--- config.mk ---
export PLATFORM = asap7
export DESIGN_NAME = pc_sequencer_flat
export DESIGN_NICKNAME = d
export VERILOG_FILES = /design/src/rtl/pc_sequencer_pkg.sv /design/src/rtl/pc_sequencer_if.sv /design/src/rtl/pc_sequencer_pc_next_reg.sv /design/src/rtl/pc_sequencer.sv /design/src/flat_wrapper.sv
export SDC_FILE = /design/constraint.sdc
export NUM_CORES = 1
export LEC_CHECK = 0
export ABC_AREA = 0
export BUFFER_PORTS_ARGS = -buffer_cell BUFx2_ASAP7_75t_R
export CORE_MARGIN = 1
export CORE_UTILIZATION = 35
export CORNER = BC
export CTS_CLUSTER_SIZE = 14
export DETAILED_ROUTE_END_ITERATION = 7
export SYNTH_ARGS = -nofsm -noshare
export SYNTH_HDL_FRONTEND = slang
export SYNTH_SLANG_ARGS = --single-unit
--- constraint.sdc ---
# times in ps, capacitances in fF
create_clock -name clk -period 230 [get_ports clk]
set_input_delay 46 -clock clk [delete_from_list [all_inputs] [get_ports clk]]
set_output_delay 46 -clock clk [all_outputs]
set_load 5 [all_outputs]
--- src/rtl/pc_sequencer_pkg.sv ---
// rtl/pc_sequencer_pkg.sv - shared state encoding and defaults for the pc sequencer
package pc_sequencer_pkg;

  localparam int          DEFAULT_PC_W     = 2;
  localparam int unsigned DEFAULT_RESET_PC = 0;
  localparam int          DEFAULT_RET_W    = 4;

  typedef enum logic [2:0] {
    ST_IDLE   = 3'd0,
    ST_FETCH  = 3'd1,
    ST_DECODE = 3'd2,
    ST_EXEC   = 3'd3,
    ST_PAUSE  = 3'd4
  } seq_state_e;

endpackage

--- src/rtl/pc_sequencer_if.sv ---
// rtl/pc_sequencer_if.sv - sequencer to fetch/decode/execute datapath bundle
interface pc_sequencer_if
  import pc_sequencer_pkg::*;
#(
  parameter int PC_W = DEFAULT_PC_W
) ();

  logic [PC_W-1:0] pc;
  logic            fetch_req;
  logic            decode_en;
  logic            exec_en;
  logic            mem_ready;
  logic            br_taken;
  logic [PC_W-1:0] br_target;

  modport master (
    output pc, fetch_req, decode_en, exec_en,
    input  mem_ready, br_taken, br_target
  );

  modport slave (
    input  pc, fetch_req, decode_en, exec_en,
    output mem_ready, br_taken, br_target
  );

endinterface

--- src/rtl/pc_sequencer_pc_next_reg.sv ---
// rtl/pc_sequencer_pc_next_reg.sv - program counter register with increment or branch load
module pc_next_reg
  import pc_sequencer_pkg::*;
#(
  parameter int          PC_W     = DEFAULT_PC_W,
  parameter int unsigned RESET_PC = DEFAULT_RESET_PC
) (
  input  logic            clk,
  input  logic            rst,
  input  logic            en,
  input  logic            load,
  input  logic [PC_W-1:0] target,
  output logic [PC_W-1:0] pc
);

  // increment wraps naturally at 2^PC_W
  always_ff @(posedge clk) begin
    if (rst) begin
      pc <= PC_W'(RESET_PC);
    end else if (en) begin
      pc <= load ? target : pc + 1'b1;
    end
  end

endmodule

--- src/rtl/pc_sequencer.sv ---
// rtl/pc_sequencer.sv - instruction-cycle controller owning the program counter
module pc_sequencer
  import pc_sequencer_pkg::*;
#(
  parameter int          PC_W     = DEFAULT_PC_W,
  parameter int unsigned RESET_PC = DEFAULT_RESET_PC,
  parameter int          RET_W    = DEFAULT_RET_W
) (
  input  logic               clk,
  input  logic               rst,
  input  logic               start,
  input  logic               step_mode,
  input  logic               step,
  input  logic               halt_req,
  pc_sequencer_if.master     dp,
  output logic               busy,
  output logic               halted,
  output logic [RET_W-1:0]   retired
);

  localparam logic [2:0] IDLE   = ST_IDLE;
  localparam logic [2:0] FETCH  = ST_FETCH;
  localparam logic [2:0] DECODE = ST_DECODE;
  localparam logic [2:0] EXEC   = ST_EXEC;
  localparam logic [2:0] PAUSE  = ST_PAUSE;

  logic [2:0]      state;
  logic [2:0]      state_nx;
  logic            halt_pend;
  logic            pc_en;
  logic [PC_W-1:0] pc_q;

  always_comb begin
    state_nx = state;
    case (state)
      IDLE:    if (start) state_nx = FETCH;
      FETCH:   if (dp.mem_ready) state_nx = DECODE;
      DECODE:  state_nx = EXEC;
      EXEC: begin
        if (halt_pend || halt_req) state_nx = IDLE;
        else if (step_mode)        state_nx = PAUSE;
        else                       state_nx = FETCH;
      end
      PAUSE: begin
        if (halt_req)                state_nx = IDLE;
        else if (step || !step_mode) state_nx = FETCH;
      end
      default: state_nx = IDLE;
    endcase
  end

  assign pc_en = (state == EXEC);

  pc_next_reg #(
    .PC_W     (PC_W),
    .RESET_PC (RESET_PC)
  ) u_pc (
    .clk    (clk),
    .rst    (rst),
    .en     (pc_en),
    .load   (dp.br_taken),
    .target (dp.br_target),
    .pc     (pc_q)
  );

  assign dp.pc = pc_q;

  // strobes are registered from the next state so they align with the state register
  always_ff @(posedge clk) begin
    if (rst) begin
      state        <= IDLE;
      halt_pend    <= 1'b0;
      retired      <= '0;
      dp.fetch_req <= 1'b0;
      dp.decode_en <= 1'b0;
      dp.exec_en   <= 1'b0;
      busy         <= 1'b0;
      halted       <= 1'b1;
    end else begin
      state <= state_nx;
      if (state_nx == IDLE) begin
        halt_pend <= 1'b0;
      end else if (halt_req && (state == FETCH || state == DECODE)) begin
        halt_pend <= 1'b1;
      end
      if (state == EXEC) begin
        retired <= retired + 1'b1;
      end
      dp.fetch_req <= (state_nx == FETCH);
      dp.decode_en <= (state_nx == DECODE);
      dp.exec_en   <= (state_nx == EXEC);
      busy         <= (state_nx == FETCH) || (state_nx == DECODE) || (state_nx == EXEC);
      halted       <= (state_nx == IDLE);
    end
  end

endmodule
--- src/flat_wrapper.sv ---
// flat-port wrapper written by rule: the top's interface ports become plain ports
module pc_sequencer_flat import pc_sequencer_pkg::*;
#(
  parameter int          PC_W     = DEFAULT_PC_W,
  parameter int unsigned RESET_PC = DEFAULT_RESET_PC,
  parameter int          RET_W    = DEFAULT_RET_W
)
  (clk, rst, start, step_mode, step, halt_req, busy, halted, retired, dp_pc, dp_fetch_req, dp_decode_en, dp_exec_en, dp_mem_ready, dp_br_taken, dp_br_target);
  pc_sequencer_if #(.PC_W(PC_W)) dp_i ();
  input  logic clk;
  input  logic rst;
  input  logic start;
  input  logic step_mode;
  input  logic step;
  input  logic halt_req;
  output logic busy;
  output logic halted;
  output logic [RET_W-1:0] retired;
  output wire logic [$bits(dp_i.pc)-1:0] dp_pc;
  output wire logic [$bits(dp_i.fetch_req)-1:0] dp_fetch_req;
  output wire logic [$bits(dp_i.decode_en)-1:0] dp_decode_en;
  output wire logic [$bits(dp_i.exec_en)-1:0] dp_exec_en;
  input wire logic [$bits(dp_i.mem_ready)-1:0] dp_mem_ready;
  input wire logic [$bits(dp_i.br_taken)-1:0] dp_br_taken;
  input wire logic [$bits(dp_i.br_target)-1:0] dp_br_target;
  assign dp_pc = dp_i.pc;
  assign dp_fetch_req = dp_i.fetch_req;
  assign dp_decode_en = dp_i.decode_en;
  assign dp_exec_en = dp_i.exec_en;
  assign dp_i.mem_ready = dp_mem_ready;
  assign dp_i.br_taken = dp_br_taken;
  assign dp_i.br_target = dp_br_target;
  pc_sequencer #(.PC_W(PC_W), .RESET_PC(RESET_PC), .RET_W(RET_W)) u_core (.clk(clk), .rst(rst), .start(start), .step_mode(step_mode), .step(step), .halt_req(halt_req), .dp(dp_i), .busy(busy), .halted(halted), .retired(retired));
endmodule
**Word level (Yosys, flattened, before mapping)**

Cells that the tools add are included.

- Output and inout bits: 11
- Register bits after elaboration: 15

- Eq/ne operators: 7
- Reductions and logical operators: 10
- Multiplexer cells: 8
- $add $sub $neg: 2

Operator list:

| kind | number |
|---|---|
| $mux W3 | 6 |
| $pmux W3 S5 | 1 |
| $eq A3 B2 Y1 const B | 4 |
| $eq A3 B1 Y1 const B | 2 |
| $logic_not A3 Y1 | 2 |
| $logic_or A1 B1 Y1 | 5 |
| $add A4 B1 Y4 const B | 1 |
| $eq A3 B3 Y1 const B | 1 |
| $add A2 B1 Y2 const B | 1 |
| $mux W2 | 1 |
| $reduce_or A2 Y1 | 1 |
| $logic_and A1 B1 Y1 | 1 |
| $logic_not A1 Y1 | 1 |

**Depth between registers and ports, before layout**

Gate-level depths: netlist (run 1).

- Word-level depth: 8
- Gate-level depth with buffers: 6
- Mapped depth without buffers: 5

**Hierarchy**

From an unflattened synthesis (run 1), not the netlist that was laid out.

- Cell total of the unflattened synthesis: 83
- Area, all modules: 10.556 um^2

By module, submodules not included:

| module | seq. area each (um^2) | cells an instance | area each (um^2) | instances |
|---|---|---|---|---|
| pc_sequencer | 3.791 | 69 | 8.865 | 1 |
| pc_next_reg | 0.583 | 14 | 1.691 | 1 |

**Least setup slack after synthesis (run 1)**

OpenSTA, ideal clock, no wires.

- Path kind: reg-to-reg
- Start: register u_core.state[2]
- End: register u_core.retired[3]
- Stages on the path, launching flop included: 7
- Data arrival time: 156.6 ps
- Path slack: 58.3 ps
- Buffers on the path: 1
- Library setup time: 15.1 ps
- Data required time: 214.9 ps
- Cell sequence: DFFHQNx1 -> INVx2 -> OR3x1 -> BUFx6f -> OR4x2 -> XNOR2x1 -> AND2x2

- Longest elaborated chain between the ends: 1

Ends and longest elaborated chain:

| what | line | text |
|---|---|---|
| from (decl) | pc_sequencer.sv:27 | `logic [2:0] state;` |
| from (signal assigned) | pc_sequencer.sv:80 | `state <= state_nx;` |
| $eq A3 B2 Y1 | pc_sequencer.sv:86 | `if (state == EXEC) begin` |
| to (signal assigned) | pc_sequencer.sv:87 | `retired <= retired + 1'b1;` |
| to (decl) | pc_sequencer.sv:18 | `output logic [RET_W-1:0] retired` |

No other way between the ends.
A chain may end at the register's enable or synchronous reset.

**Worst setup path after layout (run 1)**

- Start: register u_core.state[2]
- End: register u_core.halted

- Longest elaborated chain between the ends: 4

Ends and longest elaborated chain:

| what | line | text |
|---|---|---|
| $mux W3 | pc_sequencer.sv:46 | `else if (step \|\| !step_mode) state_nx = FETCH;` |
| $mux W3 | pc_sequencer.sv:45 | `if (halt_req) state_nx = IDLE;` |
| $pmux W3 S5 (*) | pc_sequencer.sv:35 | `case (state)` |
| $logic_not A3 Y1 (*) | pc_sequencer.sv:93 | `halted <= (state_nx == IDLE);` |
| to (signal assigned) | pc_sequencer.sv:93 |  |
| to (decl) | pc_sequencer.sv:17 | `output logic halted,` |

Every way passes the cells marked *; elsewhere a longest branch is shown, timed or not.

==> reports/results.tsv, run 1 <==
metric	value	unit
status	complete, no violations	
synthCells	83	
r2r_end	u_core.halted	
setup_viol	0	
final_cells	144	
peakVddDrop	4920	uV
synth_area_leaders	DFFHQNx1, INVx1, AND3x1, OAI21x1, AND2x2	
dr_total_vias	727	
fmax	5470	MHz
hold_viol_final	0	
vias_per_cell	5.05	
synth_compound_area_share	16.3	%
num_rows	19	
drive_above_1_share	39.6	%
clock_tree.buffer_depth	2	
yosysTopAreaCellShare	42.8	%
rr_worst_depth	5	
cts_inserted_buffers	3	
cap_violations	0	
skew	2.34	ps
final_common_cell	BUFx2	
worst_pin_slew	53.0	ps
core_area	27.4	um2
gr-usage-m3	7.79	%
critical_path_class	reg2reg	
min_path_type	in2reg	
tritoncts	done	
multi_input_area	4.72	um2
worstHoldPathCells	2	
drt_iter0_markers	20	
drt_first_pass_iters	2	
yosys_warnings	1	
synth_fa_ha_area_share	0	%
routabilityCongestion	0.487	
post-route-min-period	183	ps
fin_crit_sh	79.4	%
mostFrequentLayoutCells	BUFx2, INVx1, DFFHQNx1, AND3x1, AND2x2	
grt.overflow.total	0	
finalCoreUtilization	47.2	%
slew_headroom	83.4	%
p_leak	7.65	nW
stdcell_area	12.9	um2
dieArea	54.8	um2
hold_buffers	0	
die_w	7.40	um
antennaDiodeCount	0	
cts_resized	0	
netlist_area	10.2	um2
final_nets	117	
m2_usage	8.01	%
synthSimpleGateAreaFrac	26.7	%
synth_comb_area_leader	simple AND/OR/NAND/NOR gates	
cts_root_buffer	BUFx2	
setup-tns-final	0	ps
m4_usage	1.92	%
wire_per_inst	1.15	um
setup_slack	47.3	ps
post_dp_cell_area	12.6	um2
r2r-start	u_core.state[2]	
wl	165	um
synth.distinct_cells	24	
rsz0062_at_grt	false	
placed_cells	140	
clock_latency	32	ps
postCtsSetupBuffers	0	
crit_fanout	9	
wl_m4	14	um
port_buffers	20	
power.total	198	uW
r2r_setup_slack	47	ps
pwr_density_cell	15300	nW/um2
grt-busiest-layer	M2	
area_delta_synth_final	26.5	%
wl_m3	74	um
synth.avg_cell_area	0.123	um2
place_ws	47.6	ps
grt_pass1_wl	274	um
postRouteAntennaNets	0	
start_util	37.3	%
synth_fp_nets	93	
slew_violations	0	
nFillCells	143	
ys_ff_latch	15	
htree_levels	1	
grtUsageTotal	4.20	%
min_from	rst	
hold_path_end	u_core.retired[1]	
crit_path_start_kind	flip-flop	
dp_hpwl	136	um
crit_required	260	ps
io_pins	21	
path_clk_slew	20	ps
grt_max_degree	10	
clock_sinks	15	
whs	23.6	ps
synth_xor_xnor_area_share	3.28	%
m2_length	61	um
route.detailed.drc	0	
synth_top_area_cell	DFFHQNx1	
endpoint_kind	flip-flop	
grt_pass1_vias	738	
die_y	7.40	um
arrival	213	ps
synth-seq-area-share	42.8	%
seq_area	4.37	um2
[layout make-up]
| type | instances | share of cell area (%) |
|---|---|---|
| multi-input cells | 45 | 36.5 |
| repair buffers | 20 | 11.3 |
| well taps | 38 | 8.57 |
| clock buffers | 4 | 2.25 |
| inverters | 22 | 7.55 |
| flip-flops and latches | 15 | 33.8 |
[critical path, stage by stage, from the launching register on]
cell	delay [ps]
DFFHQNx1	56
INVx2	9
OR3x1	40
OR3x4	40
AND4x1	17
OR2x2	17
[synth_stat cells (all sizes together)]
library cell	count
AND4	3
AOI211	1
OAI21	4
INV	22
OR2	4
AOI21	3
OR3	2
OAI22	1
BUF	1
AND3	7
XNOR2	2
DFFHQN	15
AO21	2
OR4	2
NAND2	3
NOR2	3
OA211	3
AND2	5
[worst max path at each step]
stage               startpoint                end  slack (ps)  cells past startpoint
6_report       u_core.state[2]      u_core.halted          47                      5
5_1_grt        u_core.state[2]      u_core.halted          44                      5
4_1_cts        u_core.state[2]      u_core.halted          49                      5
3_5_place_dp   u_core.state[2]      u_core.halted          48                      5
3_3_place_gp   u_core.state[2]        u_core.busy          49                      5
2_1_floorplan  u_core.state[2]  u_core.retired[3]          58                      6
[state kept, by name, summed over array words and instances, names as in the netlist]
signal / count
u_core.dp.decode_en: 1
u_core.halted: 1
u_core.u_pc.pc: 2
u_core.retired: 4
u_core.halt_pend: 1
u_core.dp.fetch_req: 1
u_core.busy: 1
u_core.state: 3
u_core.dp.exec_en: 1
[cells by family after synthesis]
| kind of cell | after synthesis |
|---|---|
| flip-flops | 15 |
| AO/OA/AOI/OAI | 14 |
| XOR/XNOR | 2 |
| buffers and inverters | 23 |
| AND/OR/NAND/NOR | 29 |
[per-layer routing]
metal  up-vias  part of all wire, %
M7           -                    0
M6           0                    0
M5           0                  7.9
M4          18                  8.5
M3          34                   45
M2         367                   37
M1         308                    -
[power breakdown]
group          switching [mW]  total [mW]  internal (mW)
sequential            0.00297       0.108          0.105
combinational          0.0201      0.0362         0.0162
clock                  0.0313      0.0545         0.0232
No activity file was read; power rests on OpenSTA's default activity.
==> inputs of run 2 (changes only) <==
Clock period 230 ps to 190 ps, I/O delays scaled along.
==> run 2 against run 1 <==
  * Die area is the same
  * Clock power increased by 20%
  * Sequential share of layout area fell by 0.67 points
  * Non-clock buffer count is 3 higher
  * Global-route usage up 0.25 points
  * Register-to-register slack worse by 24 ps
  * Total power up 22%
  * Count of clock-buffer cells in the layout did not move
  * Critical path depth fell by 1
  * Hold slack worse by 7.8 ps
  * Setup slack lost 24 ps
  * Cell count grew 2.1%
==> reports/results.tsv, run 2 (synthesis results as in run 1) <==
metric	value	unit	change
pwr_density_cell	18300	nW/um2	+19%
path_clk_slew	19	ps	about the same
drt_iter0_markers	39		+95%
routabilityCongestion	0.482		-1.0%
seqPwrFrac	53.8	%	-0.5 points
slew_headroom	83.0	%	-0.41 points
critPathTopFamily	simple AND/OR/NAND/NOR gates		
worst_pin_slew	54.3	ps	+1.30 ps
dieArea	54.8	um2	unchanged
comb_power_share	19.0	%	+0.8 points
vias_per_cell	4.90		-2.8%
pwr-share-clk	27.2	%	-0.2 points
m2_length	61	um	unchanged
antennaDiodeCount	0		unchanged
postRouteAntennaNets	0		unchanged
tritoncts	done		
fmax	6000	MHz	+9.5%
grt_pass1_vias	746		+1.1%
cap_violations	0		unchanged
cts_root_buffer	BUFx2		
rsz0062_at_grt	false		
clock_sinks	15		unchanged
clock_latency	31	ps	about the same
status	complete, no violations		
die_w	7.40	um	unchanged
setup_slack	23.2	ps	-24.1 ps
grt_pass1_wl	286	um	+4.4%
route.detailed.drc	0		unchanged
drt_first_pass_iters	2		unchanged
setup_viol	0		unchanged
start_util	37.3	%	unchanged
slew_violations	0		unchanged
p_leak	8.00	nW	+4.6%
endpoint_kind	flip-flop		
peakVddDrop	5550	uV	+13%
top_register	u_core.retired		
place_ws	22.3	ps	-25.2 ps
grtUsageTotal	4.45	%	+0.25 points
switchingPower	65.6	uW	+21%
setup-tns-final	0	ps	unchanged
nFillCells	160		+12%
clock_tree.buffer_depth	2		unchanged
mostFrequentLayoutCells	BUFx2, INVx1, DFFHQNx1, AND3x1, AND2x2		
hold_viol_final	0		unchanged
io_pins	21		unchanged
crit_required	221	ps	-40 ps
cts_resized	0		unchanged
seq_area	4.37	um2	unchanged
multi_input_area	4.72	um2	unchanged
crit_path_start_kind	flip-flop		
port_buffers	20		unchanged
wire_per_inst	1.14	um	-0.26%
final_cells	147		+2.1%
core_area	27.4	um2	unchanged
max_stage_delay	47	ps	-10 ps
dr_total_vias	721		-0.83%
wl_m4	16	um	+14%
grt_max_degree	10		unchanged
post-route-min-period	167	ps	-15.9 ps
largest_register_ffs	4		unchanged
area_delta_synth_final	29.1	%	
wl_m3	76	um	+2.7%
critical_path_buf_inv_count	0		-1
crit_fanout	9		unchanged
swShare	27.2	%	-0.18 points
cp_slowest_cell	DFFHQNx1		
crit_chain	OR3x1 -> OR3x4 -> AND4x1 -> OR2x2		
dp_hpwl	137	um	+0.73%
final_nets	120		+2.6%
placed_cells	143		+2.1%
postCtsSetupBuffers	0		unchanged
drive_above_1_share	41.3	%	+1.7 points
wl	168	um	+1.8%
hold_buffers	0		unchanged
skew	1.93	ps	-0.409 ps
htree_levels	1		unchanged
die_y	7.40	um	unchanged
fin_crit_sh	87.8	%	+8.3 points
final_common_cell	BUFx2		
arrival	198	ps	-16 ps
critical_path_class	reg2reg		
num_rows	19		unchanged
p_int	176	uW	+22%
biggestRegsByFlops	u_core.retired: 4 flops, u_core.state: 3 flops, u_core.u_pc.pc: 2 flops		
cts_inserted_buffers	3		unchanged
min_path_type	in2reg		
grt.overflow.total	0		unchanged
-- run 2: cell count changes in the layout (fill, tap and decap cells not counted), sizes merged --
cell	change
BUF	+3
-- run 2: cell type report --
cell class                      instances  share of cell area [%]
Tap cell                               38                    8.40
Sequential cell                        15                    33.1
Multi-Input combinational cell         45                    35.8
Inverter                               22                    7.40
Clock buffer                            4                    2.21
Timing Repair Buffer                   23                    13.0
-- run 2: path summary, 6_finish.rpt --
check                           cells past startpoint  slack (ps)         startpoint                end
worst min register to register                      2          49  u_core.retired[2]  u_core.retired[2]
worst max register to register                      4          23    u_core.state[0]      u_core.halted
worst max-delay path                                4          23    u_core.state[0]      u_core.halted
worst min-delay path                                2          16                rst  u_core.retired[1]
-- run 2: metrics by stage --
stage | power [mW] | utilization (%) | cell area, um2 | hold slack [ps]
after global routing | 0.251 | 48.1 | 13.2 | 13.9
after global placement | 0.180 | 47.0 | 12.9 | 48.3
after detailed placement | 0.181 | 47.0 | 12.9 | 48.0
after floorplan | 0.167 | - | 10.2 | 34.1
after CTS | 0.244 | 48.1 | 13.2 | 14.7
final | 0.241 | 48.1 | 13.2 | 15.7
-- run 2: power groups by stage --
stage / combinational, mW / sequential, mW / clock [mW]
finish: 0.0458 / 0.130 / 0.0656
global route: 0.0480 / 0.130 / 0.0727
CTS: 0.0462 / 0.130 / 0.0683
detailed placement: 0.0462 / 0.134 / 0
global placement: 0.0459 / 0.134 / 0
floorplan: 0.0318 / 0.135 / 0
-- run 2: metal layers --
metal	vias to the layer above	GRT usage (%)	part of all wire (%)
M7	-	0	0
M6	0	0	0
M5	0	3.34	8.3
M4	18	2.23	9.5
M3	36	8.16	45
M2	354	8.39	36
M1	313	-	-
==> inputs of run 3 (changes only) <==
Settings changed: ABC_CLOCK_PERIOD_IN_PS set to 190, CTS_BUF_LIST set to BUFx8_ASAP7_75t_R BUFx16f_ASAP7_75t_R, SETUP_SLACK_MARGIN set to 2.0.
==> run 3 against run 2 <==
  * Register-to-register slack is essentially flat
  * Count of clock-buffer cells in the layout shrank 1
  * Routed wire length is the same
  * Die area is the same
  * Setup slack lost 1.3 ps
  * First-iteration DRC count grew 26%
  * Cell count is the same
  * Hold slack gained 1.2 ps
  * Sequential power is essentially flat
  * Critical path type unchanged
  * Critical endpoint unchanged
  * Largest power group unchanged
==> reports/results.tsv, run 3 (synthesis results as in run 1) <==
metric	value	unit	change
dp_hpwl	137	um	unchanged
drt_first_pass_iters	2		unchanged
grt_pass1_wl	286	um	unchanged
clock_sinks	15		unchanged
hold_buffers	0		unchanged
setup_viol	0		unchanged
wl	168	um	unchanged
cap_violations	0		unchanged
area_delta_synth_final	31.8	%	
crit_path_start_kind	flip-flop		
grt_pass1_vias	754		+1.1%
endpoint	u_core.halted		
fmax	5950	MHz	-0.75%
path_clk_slew	10	ps	-9 ps
r2r-start	u_core.state[0]		
cts_root_buffer	BUFx8		
multi_input_area	4.72	um2	unchanged
dieArea	54.8	um2	unchanged
port_buffers	20		unchanged
grt_max_degree	10		unchanged
die_w	7.40	um	unchanged
power.total	290	uW	+20%
routabilityCongestion	0.482		unchanged
largest_register_ffs	4		unchanged
peakVddDrop	8080	uV	+46%
pwr_density_cell	21500	nW/um2	+18%
postRouteAntennaNets	0		unchanged
startpoint	u_core.state[0]		
skew	0.951	ps	-0.983 ps
slew_headroom	83.0	%	about the same
hold_viol_final	0		unchanged
crit_required	219	ps	-2 ps
grtUsageTotal	4.41	%	-0.042 points
final_common_cell	INVx1		
antennaDiodeCount	0		unchanged
cts_inserted_buffers	3		unchanged
endpoint_kind	flip-flop		
grt.overflow.total	0		unchanged
postCtsSetupBuffers	0		unchanged
htree_levels	1		unchanged
mostFrequentLayoutCells	INVx1, BUFx2, DFFHQNx1, AND3x1, AND2x2		
seq_area	4.37	um2	unchanged
r2r_end	u_core.halted		
io_pins	21		unchanged
r2r_setup_slack	22	ps	about the same
clock_tree.buffer_depth	2		unchanged
rr_worst_depth	4		unchanged
status	complete, no violations		
worst_pin_slew	54.4	ps	+0.0585 ps
slew_violations	0		unchanged
vias_per_cell	4.88		-0.55%
core_area	27.4	um2	unchanged
m4_usage	2.00	%	-0.24 points
crit_fanout	9		unchanged
grt-busiest-layer	M2		
dr_total_vias	717		-0.55%
top_register	u_core.retired		
post-route-min-period	168	ps	+1.26 ps
critical_path_class	reg2reg		
m2_usage	8.39	%	unchanged
arrival	197	ps	about the same
drt_iter0_markers	49		+26%
die_y	7.40	um	unchanged
final_nets	120		unchanged
nFillCells	161		+0.63%
biggestRegsByFlops	u_core.retired: 4 flops, u_core.state: 3 flops, u_core.u_pc.pc: 2 flops		
route.detailed.drc	0		unchanged
cts_resized	0		unchanged
p_leak	8.30	nW	+3.7%
clock_latency	33	ps	about the same
num_rows	19		unchanged
min_path_type	in2reg		
tritoncts	done		
fin_crit_sh	88.4	%	+0.66 points
rsz0062_at_grt	false		
setup-tns-final	0	ps	unchanged
wire_per_inst	1.14	um	unchanged
drive_above_1_share	40.4	%	-0.92 points
gr-usage-m3	8.16	%	unchanged
start_util	37.3	%	unchanged
[run 3: how the worst min path moves through the flow]
stage                            from                 to  slack (ps)  depth (start not counted)
finish                            rst  u_core.retired[1]          17                          2
detailed placement   u_core.halt_pend   u_core.halt_pend          48                          3
floorplan                         rst    u_core.state[0]          34                          1
CTS                               rst  u_core.retired[1]          17                          2
global placement    u_core.retired[2]  u_core.retired[2]          48                          2
global route                      rst  u_core.retired[1]          17                          2
[run 3: cell type report]
| class | instances | area share, % |
|---|---|---|
| clock buffers | 3 | 3.90 |
| clock inverters | 1 | 0.325 |
| inverters | 22 | 7.25 |
| multi-input cells | 45 | 35.1 |
| flip-flops and latches | 15 | 32.5 |
| well taps | 38 | 8.23 |
| repair buffers | 23 | 12.8 |
[run 3: routing by layer]
metal / vias up / routed length, um
M1: 313 / -
M2: 353 / 63
M3: 34 / 76
M4: 17 / 14
M5: 0 / 14
M6: 0 / 0
M7: - / 0
[run 3: critical path, cell delays in order, from the launching register on]
cell	delay, ps
DFFHQNx1	44
OR3x1	44
OR3x4	40
AND4x1	17
OR2x2	17
[run 3: power breakdown]
group / leakage (nW) / internal, mW / switching, mW
Combinational: 5.40 / 0.0208 / 0.0251
Clock: 0.473 / 0.0726 / 0.0398
Sequential: 2.43 / 0.128 / 0.00301
Total: 8.30 / 0.222 / 0.0679
[run 3: stage by stage]
| step | hold slack, ps | area [um2] | setup WS (ps) | utilization (%) | instances |
|---|---|---|---|---|---|
| CTS | 16.6 | 13.5 | 22.5 | 49.1 | 147 |
| finish | 16.9 | 13.5 | 22.0 | 49.1 | 147 |
| floorplan | 34.1 | 10.2 | 18.3 | - | 83 |
| detailed placement | 48.0 | 12.9 | 22.3 | 47.0 | 143 |
| global placement | 48.3 | 12.9 | 24.3 | 47.0 | 143 |
| global route | 17.2 | 13.5 | 17.8 | 49.1 | 147 |
